<file path="config.mk">
export PLATFORM = asap7
export DESIGN_NAME = hazard_tracker
export DESIGN_NICKNAME = d
export VERILOG_FILES = /design/src/rtl/hazard_pkg.sv /design/src/rtl/stage_tag_reg.sv /design/src/rtl/hazard_tracker.sv
export SDC_FILE = /design/constraint.sdc
export NUM_CORES = 1
export LEC_CHECK = 0
export BUFFER_PORTS_ARGS = -buffer_cell BUFx4_ASAP7_75t_R
export CAP_MARGIN = 20
export CORE_MARGIN = 2
export CORE_UTILIZATION = 50
export CORNER = TC
export CTS_CLUSTER_DIAMETER = 5
export DETAILED_ROUTE_END_ITERATION = 16
export GPL_ROUTABILITY_DRIVEN = 0
export GPL_TIMING_DRIVEN = 0
export PLACE_DENSITY = 0.81
export SLEW_MARGIN = 0
export SYNTH_ARGS = -nofsm -noshare
export SYNTH_HDL_FRONTEND = slang
export SYNTH_HIERARCHICAL = 1
export SYNTH_MINIMUM_KEEP_SIZE = 0
export SYNTH_SLANG_ARGS = --single-unit
</file>
<file path="constraint.sdc">
# times in ps, capacitances in fF
create_clock -name clk -period 880 [get_ports clk]
set_input_delay 132 -clock clk [delete_from_list [all_inputs] [get_ports clk]]
set_output_delay 132 -clock clk [all_outputs]
set_load 0.5 [all_outputs]
</file>
<file path="src/rtl/hazard_pkg.sv">
// Shared types and constants for the pipeline hazard tracker.
package hazard_pkg;

  localparam logic [4:0] XZR   = 5'd31;
  localparam int         CNT_W = 16;

  typedef struct packed {
    logic       valid;
    logic [4:0] rd;
    logic       regwrite;
    logic       memread;
  } stage_tag_t;

  localparam stage_tag_t TAG_BUBBLE = '0;

  // A tag is a forwardable pending write only if it is real, writes, and is not XZR.
  function automatic logic tag_enable(input stage_tag_t t);
    return t.valid & t.regwrite & (t.rd != XZR);
  endfunction

endpackage

</file>
<file path="src/rtl/stage_tag_reg.sv">
// One pipeline-stage destination tag register with hold and kill controls.
module stage_tag_reg
  import hazard_pkg::*;
(
  input  logic       clk,
  input  logic       reset_n,
  input  logic       hold,
  input  logic       kill,
  input  stage_tag_t d,
  output stage_tag_t q
);

  // Kill beats hold so a frozen stage can still be turned into a bubble.
  always_ff @(posedge clk) begin
    if (!reset_n) begin
      q <= TAG_BUBBLE;
    end else if (kill) begin
      q <= TAG_BUBBLE;
    end else if (!hold) begin
      q <= d;
    end
  end

endmodule

</file>
<file path="src/rtl/hazard_tracker.sv">
// Tracks EX/MEM/WB destination tags, decodes load-use and memory-wait hazards,
// and drives stall/bubble/freeze controls plus a saturating stall counter.
module hazard_tracker
  import hazard_pkg::*;
(
  input  logic             clk,
  input  logic             reset_n,
  input  logic             id_valid,
  input  logic [4:0]       id_Aa,
  input  logic [4:0]       id_Ab,
  input  logic             id_uses_a,
  input  logic             id_uses_b,
  input  logic [4:0]       id_rd,
  input  logic             id_regwrite,
  input  logic             id_memread,
  input  logic             flush,
  input  logic             mem_ready,
  output logic             stall_if,
  output logic             bubble_ex,
  output logic             freeze,
  output logic [4:0]       EX_id,
  output logic [4:0]       MEM_id,
  output logic [4:0]       WB_id,
  output logic             EX_enable,
  output logic             MEM_enable,
  output logic             WB_enable,
  output logic [CNT_W-1:0] stall_cycles
);

  stage_tag_t id_tag, ex_tag, mem_tag, wb_tag;
  logic       mem_wait, load_use, ex_kill;

  assign id_tag = '{valid: id_valid, rd: id_rd, regwrite: id_regwrite, memread: id_memread};

  // Hazard decode; mem_wait dominates, then flush, then load_use.
  always_comb begin
    mem_wait = mem_tag.valid & mem_tag.memread & ~mem_ready;
    load_use = ex_tag.valid & ex_tag.memread & ex_tag.regwrite & (ex_tag.rd != XZR) & id_valid &
               ((id_uses_a & (id_Aa == ex_tag.rd)) | (id_uses_b & (id_Ab == ex_tag.rd)));
    ex_kill   = ~mem_wait & (flush | load_use);
    // Controls are forced low in reset so a stall caught mid-flight does not leak out.
    freeze    = reset_n & mem_wait;
    stall_if  = reset_n & (mem_wait | (~flush & load_use));
    bubble_ex = reset_n & ex_kill;
  end

  stage_tag_reg u_ex (
    .clk     (clk),
    .reset_n (reset_n),
    .hold    (mem_wait),
    .kill    (ex_kill),
    .d       (id_tag),
    .q       (ex_tag)
  );

  stage_tag_reg u_mem (
    .clk     (clk),
    .reset_n (reset_n),
    .hold    (mem_wait),
    .kill    (1'b0),
    .d       (ex_tag),
    .q       (mem_tag)
  );

  // While MEM waits, WB receives a bubble so the completed instruction is not written twice.
  stage_tag_reg u_wb (
    .clk     (clk),
    .reset_n (reset_n),
    .hold    (1'b0),
    .kill    (mem_wait),
    .d       (mem_tag),
    .q       (wb_tag)
  );

  // Forwarding tags come straight from the stage registers.
  always_comb begin
    EX_id      = ex_tag.rd;
    MEM_id     = mem_tag.rd;
    WB_id      = wb_tag.rd;
    EX_enable  = tag_enable(ex_tag);
    MEM_enable = tag_enable(mem_tag);
    WB_enable  = tag_enable(wb_tag);
  end

  // Saturating count of cycles in which the front end is held.
  always_ff @(posedge clk) begin
    if (!reset_n) begin
      stall_cycles <= '0;
    end else if (stall_if && (stall_cycles != '1)) begin
      stall_cycles <= stall_cycles + {{(CNT_W-1){1'b0}}, 1'b1};
    end
  end

endmodule

</file>
Word level (Yosys, flattened, before mapping)
Index checks and enable logic that the tools add are counted.
{"block": "op_classes", "add_sub_neg": 1, "n_reduce_logical": 3, "n_eq_ne": 6, "bitwise_logic": 27}
{"operator": "1-bit AND", "n": 20}
{"operator": "16-bit by 1-bit adder with 16-bit output, second input constant", "n": 1}
{"operator": "16-bit inequality test, second input constant", "n": 1}
{"operator": "5-bit inequality test, second input constant", "n": 3}
{"operator": "5-bit == test", "n": 2}
{"operator": "1-bit inverter", "n": 4}
{"operator": "2-bit OR reduction", "n": 2}
{"operator": "1-bit bitwise OR", "n": 3}
{"operator": "1-bit logical AND", "n": 1}
{"block": "word_totals", "out_inout_bits": 37, "word_cells": 49, "input_bits": 24, "reg_bits": 39}

Longest topological paths before layout
Gate-level depths: netlist of the first run.
{"block": "depth", "word_depth": 9, "depth_mapped": 9, "ltp_nobuf": 9}

Modules after synthesis
The synthesis of the first run kept the hierarchy.
{"mod": "hazard_tracker", "area_per_inst_um2": 16.140, "n_inst": 1, "cells_per_inst": 142}
{"mod": "stage_tag_reg", "area_per_inst_um2": 4.578, "n_inst": 3, "cells_per_inst": 36}

Worst setup path before layout of the first run
No wires, ideal clock.
{"block": "synth_path", "path_kind": "input to output", "from": "in mem_ready", "to": "out stall_if", "path_slack_ps": 443.0, "arrival_time_ps": 305.0, "path_stages": 7, "path_buffers": 2, "t_required_ps": 748.0, "path_cell_list": "INVx1 AND3x1 BUFx2 AND2x2 AOI21x1 INVx1 BUFx3"}
{"block": "synth_between", "elab_chain_len": 4}
{"element": "start: declaration", "line_no": "hazard_tracker.sv:17", "rtl": "input logic mem_ready,"}
{"element": "1-bit inverter", "line_no": "hazard_tracker.sv:37", "rtl": "mem_wait = mem_tag.valid & mem_tag.memread & ~mem_ready;"}
{"element": "1-bit AND", "line_no": "hazard_tracker.sv:37"}
{"element": "net mem_wait", "line_no": "hazard_tracker.sv:31", "rtl": "logic mem_wait, load_use, ex_kill;"}
{"element": "1-bit bitwise OR", "line_no": "hazard_tracker.sv:43", "rtl": "stall_if = reset_n & (mem_wait | (~flush & load_use));"}
{"element": "1-bit AND", "line_no": "hazard_tracker.sv:43"}
{"element": "end: declaration", "line_no": "hazard_tracker.sv:18", "rtl": "output logic stall_if,"}
The timed path passes the listed nets, and every way through them passes these cells.

Final worst setup path of the first run
Same ends and word-level chain as after synthesis.

==> results by stage, run 1 <==
Run status:
- The flow ran to the end, and the final reports show no timing, DRC or antenna violations.

Setup path:
- The worst setup path is captured at a primary output.
- Together, buffers and inverters on the worst path number 6.
- At the worst endpoint, the arrival time is just under 400 ps.
- The worst endpoint required time is around 750 ps.
- The most critical setup path has its startpoint at mem_ready.
- The family with the most delay on the worst path is buffers and inverters.
- The launch instance of the worst register-to-register path is u_ex/q[5].
- The critical path goes through BUFx4 > INVx1 > AND3x1 > BUFx2 > AND2x2 > AOI21x1 > INVx1 > BUFx3 > BUFx4.
- The type of the setup path with the least slack is input pin to primary output.
- The highest-delay cell along the critical path is BUFx2.
- The largest fanout on the critical path is 22.
- STA classifies the critical path startpoint as an input pin.
- The delay of the slowest critical-path stage is around 47 ps.

STA:
- The minimum period implied by the final worst setup slack is slightly above 500 ps.
- The number of failing hold endpoints at the final stage was 0.
- The ratio of final minimum period to clock period is around 59%.
- The final clock skew is 5.664 ps.
- The setup total negative slack is 0 ps.
- The worst pin sits at a relative slew slack of 75.53%.
- Timing would allow up to roughly 1900 MHz.
- At the pin with the least slew margin, the transition time is around 80 ps.
- The final max-slew violation count is 0.
- Setup repair after global routing left no endpoint under its margin.
- The final hold slack is between 70 and 80 ps.
- The number of failing setup endpoints in the final timing report is 0.

CTS:
- The clock tree from TritonCTS is done.
- The depth of the CTS H-tree is 2.
- The TritonCTS buffer count is 5.
- After clock tree synthesis, the clock-pin slew on the worst setup and hold paths is approximately 37 ps.
- The maximum root-to-sink buffer count is 2.
- After clock tree synthesis, the setup repair step added 0 buffers.
- The number of buffers added to fix hold violations after cts is 0.
- The clock net in this run drives a total of 39 sinks.
- The number of gates resized after CTS is 0.
- The tree is rooted in a BUFx2.
- Clock latency on the worst-skew pair, taken at its later pin, is roughly 54 ps.

Global route:
- The number of global-route vias before repair is ~2100.
- The wire length of the first global-routing pass is 1.033 mm.
- Entering global routing, the biggest net connects 23 pins.
- The total overflow left after global routing is 0.
- The overall routing resource usage is under 10%.

Logic synthesis:
- During synthesis, Yosys emitted a total of 35 warnings.
- The area of the mapped netlist is 29.34 um^2.
- After technology mapping, the gate count stands at approximately 250.
- The post-synthesis area per instance is about 0.12 um^2.

Layout:
- For this run, the post-layout net count is between 300 and 400.
- 0 antenna diodes ended up in the layout.
- The proportion of layout cells with a drive suffix above 1 is between 40% and 50%.
- Excluding fillers, the count of instances in the completed layout stands at 376.
- The layout has about 310 filler cells.
- The synthesis-to-layout area growth is 30.02%.
- Measured on the finished design, the core utilization comes to 69.21%.
- Once layout is done, the placed cells without fillers occupy between 30 and 40 um^2.

Floorplan:
- From left edge to right edge, the die measures around 12 um.
- a little over 60 I/O pins were placed.
- The starting density of the core is 53.23%.
- The die extent in y is 11.66 um.
- The die covers between 100 and 150 um^2.
- After floorplanning, the core was divided into 27 placement rows.
- The core box area is between 50 and 60 um^2.

Route:
- In this run the remaining antenna-violating nets after routing total 0.
- The routed via count is 2330.
- The detailed-router iteration count before antenna repair is 2.
- After detailed routing, the number of remaining DRC violations is 0.
- After detailed routing, the total wire length is 639 um.
- The number of vias per cell after detailed routing is 6.197.
- Dividing the detail-routed wire length by the instance count gives between 1.5 and 2 um.
- The first routing iteration left 77 violations.

Placed design:
- Summing all placed instances gives a cell area of 37.38 um^2.
- Once placement completed, the tool counted placed cells totaling approximately 370.
- The sum of net half-perimeters after detailed placement is a little over 500 um.
- Port buffering added 60 buffers.

Worst hold path:
- The path class of the tightest hold or removal check is register to register.
- The worst hold path startpoint is stall_cycles[10].

Power and ir drop:
- The static leakage power is about 0.039 uW.
- The power density relative to cell area is about 2500 nW/um^2.
- The largest voltage drop on the vdd net is around 0.69 mV.

Flow run:
- The tool flagged a number of max-cap violations equal to 0.
worst paths after layout:
kind | end | slack, ps | depth (start not counted)
hold reg to reg | stall_cycles[10] | 74 | 2
setup reg to reg | stall_cycles[13] | 542 | 9
setup / recovery | stall_if | 363 | 9
hold / removal | stall_cycles[10] | 74 | 2
stage by stage:
step | power, uW | setup WS (ps)
finish | 96.25 | 362.8
global route | 98.64 | 351.3
CTS | 96.50 | 362.2
detailed placement | 67.96 | 362.9
global placement | 67.82 | 362.6
floorplan | 62.99 | 443.0
flip-flops by register name (all words and copies together) (netlist names):
register and flops:
stall_cycles 16, u_ex/q 8, u_mem/q 8, u_wb/q 7
report_power, final:
part           total [uW]  internal [uW]  switching (uW)  leakage (uW)
clock                30.7           13.1            17.6      0.000861
sequential           53.3           53.0           0.270       0.00862
combinational        12.3           7.99            4.28        0.0291
metal layers:
metal / wire [um] / part of all wire [%] / GRT usage [%]
M6: 0 / 0 / 0
M2: 238 / 37 / 12.24
M5: 38 / 5.9 / 2.563
M3: 299 / 47 / 11.06
M4: 63 / 9.9 / 2.583
M7: 0 / 0 / 0
final cells by class:
cell class | instances | area (um^2) | area share [%]
tie | 9 | 0.3937 | 1.032
tap | 54 | 1.575 | 4.128
clock inverter | 1 | 0.07290 | 0.1911
inverter | 54 | 2.406 | 6.307
clock buffer | 7 | 0.6853 | 1.797
buffer | 5 | 0.3791 | 0.9939
multi-input combinational | 147 | 15.13 | 39.68
sequential | 39 | 11.37 | 29.82
timing repair buffer | 60 | 6.124 | 16.06
cell usage in the layout (no fill, tap or decap), types with 3 or more instances in the layout:
| cell | n |
|---|---|
| AND5x1 | 5 |
| AO21x1 | 13 |
| OA211x2 | 22 |
| OR4x1 | 5 |
| OR2x2 | 20 |
| BUFx2 | 9 |
| XNOR2x2 | 10 |
| OA21x2 | 7 |
| INVx2 | 3 |
| TIELOx1 | 9 |
| NAND2x1 | 8 |
| NOR2x1 | 5 |
| AND2x2 | 17 |
| BUFx4 | 60 |
| AND4x1 | 6 |
| INVx1 | 51 |
| DFFHQNx1 | 39 |
| AND3x1 | 19 |
worst reg2reg max path, delay by kind of cell, from the launching register on:
kind	cells	stage delay, ps
AO/OA/AOI/OAI	3	82
XOR/XNOR	1	36
AND/OR/NAND/NOR	2	68
buffers and inverters	3	89
flip-flops	1	55
No activity file was read; power rests on OpenSTA's default activity.
==> run 2: changes to the inputs <==
--- a/config.mk
+++ b/config.mk
@@ -5,6 +5,7 @@
 export SDC_FILE = /design/constraint.sdc
 export NUM_CORES = 1
 export LEC_CHECK = 0
+export ABC_AREA = 1
 export BUFFER_PORTS_ARGS = -buffer_cell BUFx4_ASAP7_75t_R
 export CAP_MARGIN = 20
 export CORE_MARGIN = 2
@@ -14,7 +15,7 @@
 export DETAILED_ROUTE_END_ITERATION = 16
 export GPL_ROUTABILITY_DRIVEN = 0
 export GPL_TIMING_DRIVEN = 0
-export PLACE_DENSITY = 0.81
+export PLACE_DENSITY = 0.79
 export SLEW_MARGIN = 0
 export SYNTH_ARGS = -nofsm -noshare
 export SYNTH_HDL_FRONTEND = slang
==> constraint.sdc (replaced) <==
# times in ps, capacitances in fF
create_clock -name clk -period 520 [get_ports clk]
set_input_delay 78 -clock clk [delete_from_list [all_inputs] [get_ports clk]]
set_output_delay 78 -clock clk [all_outputs]
set_load 0.5 [all_outputs]
==> results by stage, run 2 <==
Route:
- The post-detailed-route count of antenna-violating nets came to 0 (unchanged).
- The routed length on M3 is 280 um (-6.4%).
- The length of routed M4 wiring was 73 um (+16%).
- The final routed wire length divided by cell count is 1.517 um (-11%).
- Signal routing reaches up to M5.
- The final routed DRC violation total is 0 (unchanged).
- The violation count after the first detailed-route iteration is 85 (+10%).
- The number of vias per cell after detailed routing came to 5.619 (-9.3%).
- The routed via count came to 2422 (+3.9%).
- The total detailed-routing wirelength is 654 um (+2.3%).
- The M2 layer wirelength in the final routing came to 270 um (+13%).
- The detailed-router iteration count before antenna repair is 2 (unchanged).

Setup path:
- The worst-case register-to-register setup slack came to 169 ps (-372 ps).
- The worst register-to-register path begins at stall_cycles[0].
- The startpoint type of the worst setup path is a register.
- The first element of the critical path is u_ex/q[4].
- By startpoint and endpoint, the worst setup path is classified as register to primary output.
- The largest fanout on the critical path is 7 (-68%).
- The cell count of the worst reg-to-reg path is 9 (unchanged).
- The worst setup path is captured at a primary output.
- The critical register-to-register path endpoint is stall_cycles[10].
- The critical path data arrival time was 339 ps (-47 ps).
- The capture point of the critical path is stall_if.
- The worst endpoint required time was 442 ps (-306 ps).

Power and ir drop:
- The power density relative to cell area is 3879 nW/um^2 (+54%).
- The static leakage power came to 0.04563 uW (+18%).
- The largest voltage drop on the vdd net came to 1.553 mV (+120%).

Layout:
- The proportion of layout cells with a drive suffix above 1 is 31.17% (-17 points).
- The number of nets in the layout is 392 (+14%).
- The final-layout fill cell count is 403 (+32%).
- The top cell types in the final layout, fill and taps aside, are 73 x NAND2x1, 60 x BUFx4, 51 x INVx1.
- The largest registers in the layout are stall_cycles (16), u_ex/q (8), u_mem/q (8).
- The register with the highest flop count is stall_cycles.
- The antenna diode count came to 0 (unchanged).
- Relative to the synthesized area, the layout overhead comes to 24.47%.
- The number of flip-flops under the largest register name is 16 (unchanged).
- The leading cell type in the layout, fill and taps excluded is NAND2x1.

Floorplan:
- The x dimension of the die is 12.58 um (+7.9%).
- The die extent in y came to 12.58 um (+7.9%).
- The core box area is 70.96 um^2 (+29%).
- The number of cell rows is 31 (+15%).
- The I/O pin total is 61 (unchanged).
- The die area was 158.3 um^2 (+16%).
- The starting density of the core is 51.88% (-1.3 points).

CTS:
- The sink count of the clock tree came to 39 (unchanged).
- The TritonCTS buffer count came to 5 (unchanged).
- The clock latency on the worst-skew pair was 54 ps (about the same).
- The number of gates resized after CTS was 0 (unchanged).
- The maximum root-to-sink buffer count is 2 (unchanged).
- The depth of the CTS H-tree was 2 (unchanged).
- TritonCTS built the clock tree.
- The clock-pin slew on the worst setup and hold paths was 39 ps (+2 ps).
- The count of buffers added by post-CTS timing repair for setup is 0 (unchanged).
- The number of buffers added to fix hold violations after cts is 0 (unchanged).
- The root buffer cell is BUFx2.

Global route:
- The number of global-route vias before repair is 2308 (+7.6%).
- The overall routing resource usage is 5.146% (-0.67 points).
- The sum of overflow across all layers after global routing was 0 (unchanged).
- The wire length of the first global-routing pass is 1.094 mm (+5.9%).
- The maximum number of pins on one net before global-route repair is 13 (-43%).

Logic synthesis:
- The number of instances in the synthesized netlist is 300 (+22%).
- The number of warnings reported in the yosys synthesis log is 35 (unchanged).
- The post-synthesis area per instance was 0.1227 um^2 (+2.9%).
- The area of the mapped netlist is 36.82 um^2 (+25%).

Worst hold path:
- The path class of the tightest hold or removal check is input pin to register.

Placed design:
- The pre-CTS setup slack is 155.0 ps (-207.9 ps).
- The sum of net half-perimeters after detailed placement was 540.5 um (+5.6%).
- The count of input and output buffers is 60 (unchanged).

STA:
- The number of failing setup endpoints in the final timing report was 0 (unchanged).
- The final clock skew is 4.685 ps (-0.9790 ps).
- The number of failing hold endpoints at the final stage came to 0 (unchanged).
- The measured slew at the worst slew-check pin is 89.96 ps (+11.66 ps).
- The relative slew slack is 71.89% (-3.6 points).
- The minimum setup slack in the final design is 103.4 ps (-259.4 ps).
- The final max-slew violation count is 0 (unchanged).
- The maximum clock frequency is 2400 MHz.
- Setup repair after global routing left no endpoint under its margin.
- The minimum period implied by the final worst setup slack is approximately 420 ps.
- The setup total negative slack is 0 ps (unchanged).
- The ratio of final minimum period to clock period is about four fifths.

Flow run:
- The number of max-capacitance violations reported is 0 (unchanged).

Run status:
- The run finished with clean final reports.
## run 2: metal layers
layer  vias up  global-route usage, %
M1        1051                      -
M2        1246                  11.01
M3          99                  9.094
M4          26                  3.310
M5           0                  1.935
M6           0                      0
M7           -                      0
## run 2: area by class of cell
cell class | count | area [um^2] | share of cell area (%)
multi-input combinational | 196 | 21.39 | 46.68
sequential | 39 | 11.37 | 24.82
timing repair buffer | 60 | 6.124 | 13.36
inverter | 56 | 2.785 | 6.077
tap | 62 | 1.808 | 3.945
buffer | 8 | 1.225 | 2.673
clock buffer | 8 | 1.035 | 2.259
tie | 2 | 0.08748 | 0.1909
## run 2: worst min path at each step
stage / start / end / slack, ps / cells past startpoint
floorplan: u_mem/q[0] / u_mem/q[0] / 64 / 3
global placement: u_mem/q[0] / u_mem/q[0] / 66 / 3
detailed placement: u_mem/q[0] / u_mem/q[0] / 66 / 3
CTS: id_rd[0] / u_ex/q[2] / 47 / 3
global route: id_regwrite / u_ex/q[1] / 45 / 3
finish: id_rd[0] / u_ex/q[2] / 48 / 3
## run 2: worst max-delay path, cell delays in order (launching register included)
cell	delay [ps]
DFFHQNx1	56
INVx1	37
XNOR2x2	46
AND3x1	18
NAND2x1	13
AOI21x1	18
AOI21x1	39
INVx1	23
BUFx4	31
## run 2: through the flow
stage | power (uW) | instances | hold slack, ps | instance area (um^2) | util (%)
5_1_grt | 181.9 | 431 | 44.50 | 45.82 | 64.58
3_5_place_dp | 115.0 | 423 | 66.50 | 44.79 | 63.12
3_3_place_gp | 114.9 | 423 | 66.02 | 44.79 | 63.12
4_1_cts | 178.5 | 431 | 47.32 | 45.82 | 64.58
6_report | 177.7 | 431 | 48.31 | 45.82 | 64.58
2_1_floorplan | 106.8 | 301 | 64.22 | 36.86 | -
## run 2: power breakdown
| group | total, uW | internal (uW) | switching (uW) |
|---|---|---|---|
| registers | 89.4 | 89.1 | 0.302 |
| clock network | 66.9 | 35.8 | 31.1 |
| logic | 21.4 | 10.5 | 10.8 |
| total | 178 | 135 | 42.2 |
==> run 3: changes to the inputs <==
--- a/config.mk
+++ b/config.mk
@@ -15,7 +15,7 @@
 export DETAILED_ROUTE_END_ITERATION = 16
 export GPL_ROUTABILITY_DRIVEN = 0
 export GPL_TIMING_DRIVEN = 0
-export PLACE_DENSITY = 0.79
+export PLACE_DENSITY = 0.82
 export SLEW_MARGIN = 0
 export SYNTH_ARGS = -nofsm -noshare
 export SYNTH_HDL_FRONTEND = slang
==> constraint.sdc (replaced) <==
# times in ps, capacitances in fF
create_clock -name clk -period 360 [get_ports clk]
set_input_delay 54 -clock clk [delete_from_list [all_inputs] [get_ports clk]]
set_output_delay 54 -clock clk [all_outputs]
set_load 0.5 [all_outputs]
==> results by stage, run 3 (synthesized netlist as in run 2, its figures left out) <==
Setup path:
- The delay of the slowest critical-path stage is 59 ps (+3 ps).
- The critical path is of the register to primary output type.
- The critical path data arrival time was 300 ps (-39 ps).
- The critical path goes through INVx2 > XNOR2x2 > AND3x1 > NAND2x1 > AOI21x1 > OA21x2 > AND2x2 > BUFx4.
- The element type at the critical path end is a primary output.
- The highest-delay cell along the critical path is DFFHQNx1.
- STA classifies the critical path startpoint as a register.
- The worst endpoint required time is 306 ps (-136 ps).
- The largest fanout on the critical path came to 7 (unchanged).

STA:
- The number of failing setup endpoints in the final timing report was 0 (unchanged).
- The measured slew at the worst slew-check pin is 88.33 ps (-1.630 ps).
- Setup repair after global routing could not meet its margin everywhere.
- The clock period could shrink to ~350 ps.
- The ratio of final minimum period to clock period is between 90% and 100%.
- The relative slew slack is 72.40% (+0.51 points).
- The maximum clock frequency is roughly 2800 MHz.
- The number of failing hold endpoints at the final stage is 0 (unchanged).
- The final hold slack is 23.95 ps (-24.36 ps).
- The final clock skew is 5.363 ps (+0.6779 ps).
- The final max-slew violation count came to 0 (unchanged).

Power and ir drop:
- The power spent charging and discharging nets came to 61.66 uW (+46%).
- The share of power burned in combinational logic is 13.4% (+1.3 points).
- The part of the power in registers is 54.3% (+4.0 points).
- The switching power as a share of total power was 25.88% (+2.1 points).
- The power density relative to cell area is 5141 nW/um^2 (+33%).
- The largest voltage drop on the vdd net is 1.602 mV (+3.2%).
- The static leakage power is 0.04687 uW (+2.7%).
- The internal power consumption is 176.6 uW (+30%).
- The part of the power in the clock network is 32.3% (-5.3 points).

Layout:
- The antenna diode count is 0 (unchanged).
- The number of flip-flops under the largest register name is 16 (unchanged).
- Leaving out fill and tap cells, the most frequent cell in the layout is NAND2x1.
- The library cells used most frequently in the layout, excluding fill and tap cells, are 73 x NAND2x1, 60 x BUFx4, 44 x INVx1, 44 x AOI21x1, 39 x DFFHQNx1.
- The area of the multi-input gates is 21.39 um^2 (unchanged).
- The register area is 11.37 um^2 (unchanged).
- The final core utilization came to 65.32% (+0.74 points).
- The proportion of layout cells with a drive suffix above 1 came to 34.48% (+3.3 points).
- The register with the highest flop count is stall_cycles.
- The largest registers in the layout are stall_cycles (16), u_ex/q (8), u_mem/q (8).
- The synthesis-to-layout area growth is 25.90%.
- The number of nets in the layout came to 400 (+2.0%).
- The final-layout fill cell count was 408 (+1.2%).

Worst hold path:
- The classification of the worst-slack hold path is input pin to register.

CTS:
- The root buffer cell is BUFx2.
- The number of buffers added to fix hold violations after cts is 0 (unchanged).
- The sink count of the clock tree is 39 (unchanged).
- The TritonCTS buffer count is 5 (unchanged).
- The clock latency on the worst-skew pair came to 55 ps (about the same).
- The maximum root-to-sink buffer count is 2 (unchanged).
- The clock-pin slew on the worst setup and hold paths came to 39 ps (about the same).
- The depth of the CTS H-tree is 2 (unchanged).
- TritonCTS built the clock tree.

Route:
- The detailed-router iteration count before antenna repair came to 2 (unchanged).
- The final routed wire length divided by cell count is 1.531 um (+0.88%).
- The final routed DRC violation total is 0 (unchanged).
- The number of vias per cell after detailed routing came to 5.704 (+1.5%).
- The violation count after the first detailed-route iteration is 42 (-51%).
- The post-detailed-route count of antenna-violating nets is 0 (unchanged).
- The total detailed-routing wirelength is 672 um (+2.8%).
- The routed via count is 2504 (+3.4%).

Global route:
- The sum of overflow across all layers after global routing was 0 (unchanged).
- The number of global-route vias before repair was 2443 (+5.8%).
- The maximum number of pins on one net before global-route repair is 13 (unchanged).
- The wire length of the first global-routing pass is 1.153 mm (+5.4%).
- The overall routing resource usage is 5.391% (+0.24 points).

Floorplan:
- The number of cell rows is 31 (unchanged).
- The die area is 158.3 um^2 (unchanged).
- The die extent in y is 12.58 um (unchanged).
- The I/O pin total came to 61 (unchanged).
- The core box area is 70.96 um^2 (unchanged).
- The starting density of the core is 51.88% (unchanged).
- The x dimension of the die is 12.58 um (unchanged).

Placed design:
- The sum of net half-perimeters after detailed placement is 555.5 um (+2.8%).
- The count of input and output buffers was 60 (unchanged).

Flow run:
- The number of max-capacitance violations reported is 0 (unchanged).

Run status:
- The run finished with clean final reports.
run 3: changes by cell type in the layout (fill, tap and decap cells not counted), sizes merged:
cell  previous run  this run
BUF             76        83
INV             56        57
run 3: final timing paths:
check | endpoint | slack, ps | cells after the start | start
worst min register to register | stall_cycles[15] | 66 | 1 | stall_cycles[15]
worst max register to register | stall_cycles[10] | 25 | 9 | stall_cycles[0]
worst min-delay path | u_ex/q[2] | 24 | 3 | id_rd[0]
worst max-delay path | bubble_ex | 6 | 8 | u_ex/q[6]
run 3: metal layers:
metal	global-route usage (%)	wire length, um	up-vias
M7	0	0	-
M6	0	0	0
M5	2.086	31	0
M4	2.697	63	32
M3	10.07	314	120
M2	11.55	263	1285
M1	-	-	1067
run 3: timing repair:
action,4_1_cts,5_1_grt
gates resized for setup,6,1
setup endpoints to repair,2,12
pin swaps,1,0
gates cloned,0,0
setup buffers,1,7
run 3: worst max-delay path: cells and delay by family, from the launching register on:
| family | cells | cell delay [ps] |
|---|---|---|
| flip-flops | 1 | 59 |
| AND/OR/NAND/NOR | 3 | 50 |
| buffers and inverters | 2 | 48 |
| AO/OA/AOI/OAI | 2 | 47 |
| XOR/XNOR | 1 | 40 |
run 3: area by class of cell:
cell class | count | share of cell area [%]
plain buffers | 8 | 2.642
repair buffers | 68 | 14.72
tie cells | 2 | 0.1887
clock inverters | 1 | 0.1573
inverters | 56 | 6.228
clock buffers | 7 | 1.478
multi-input cells | 196 | 46.15
flip-flops and latches | 39 | 24.54
well taps | 62 | 3.901
run 3: power by group through the flow:
| stage | clock network [uW] | registers (uW) | logic (uW) |
|---|---|---|---|
| floorplan | 0 | 135 | 19.2 |
| global placement | 0 | 135 | 30.9 |
| detailed placement | 0 | 135 | 31.1 |
| CTS | 77.3 | 129 | 31.2 |
| global route | 81.3 | 129 | 33.5 |
| finish | 77.1 | 129 | 31.9 |
run 3: through the flow:
stage / TNS (ps) / cells / total power (uW) / setup slack, ps / cell area (um^2)
2_1_floorplan: 0 / 301 / 154.3 / 39.33 / 36.86
3_3_place_gp: 0 / 423 / 166.0 / 14.36 / 44.79
3_5_place_dp: 0 / 423 / 166.2 / 11.21 / 44.79
4_1_cts: 0 / 432 / 237.9 / 0.6851 / 45.72
5_1_grt: -6.603 / 439 / 244.2 / -6.603 / 46.35
6_report: 0 / 439 / 238.3 / 6.064 / 46.35
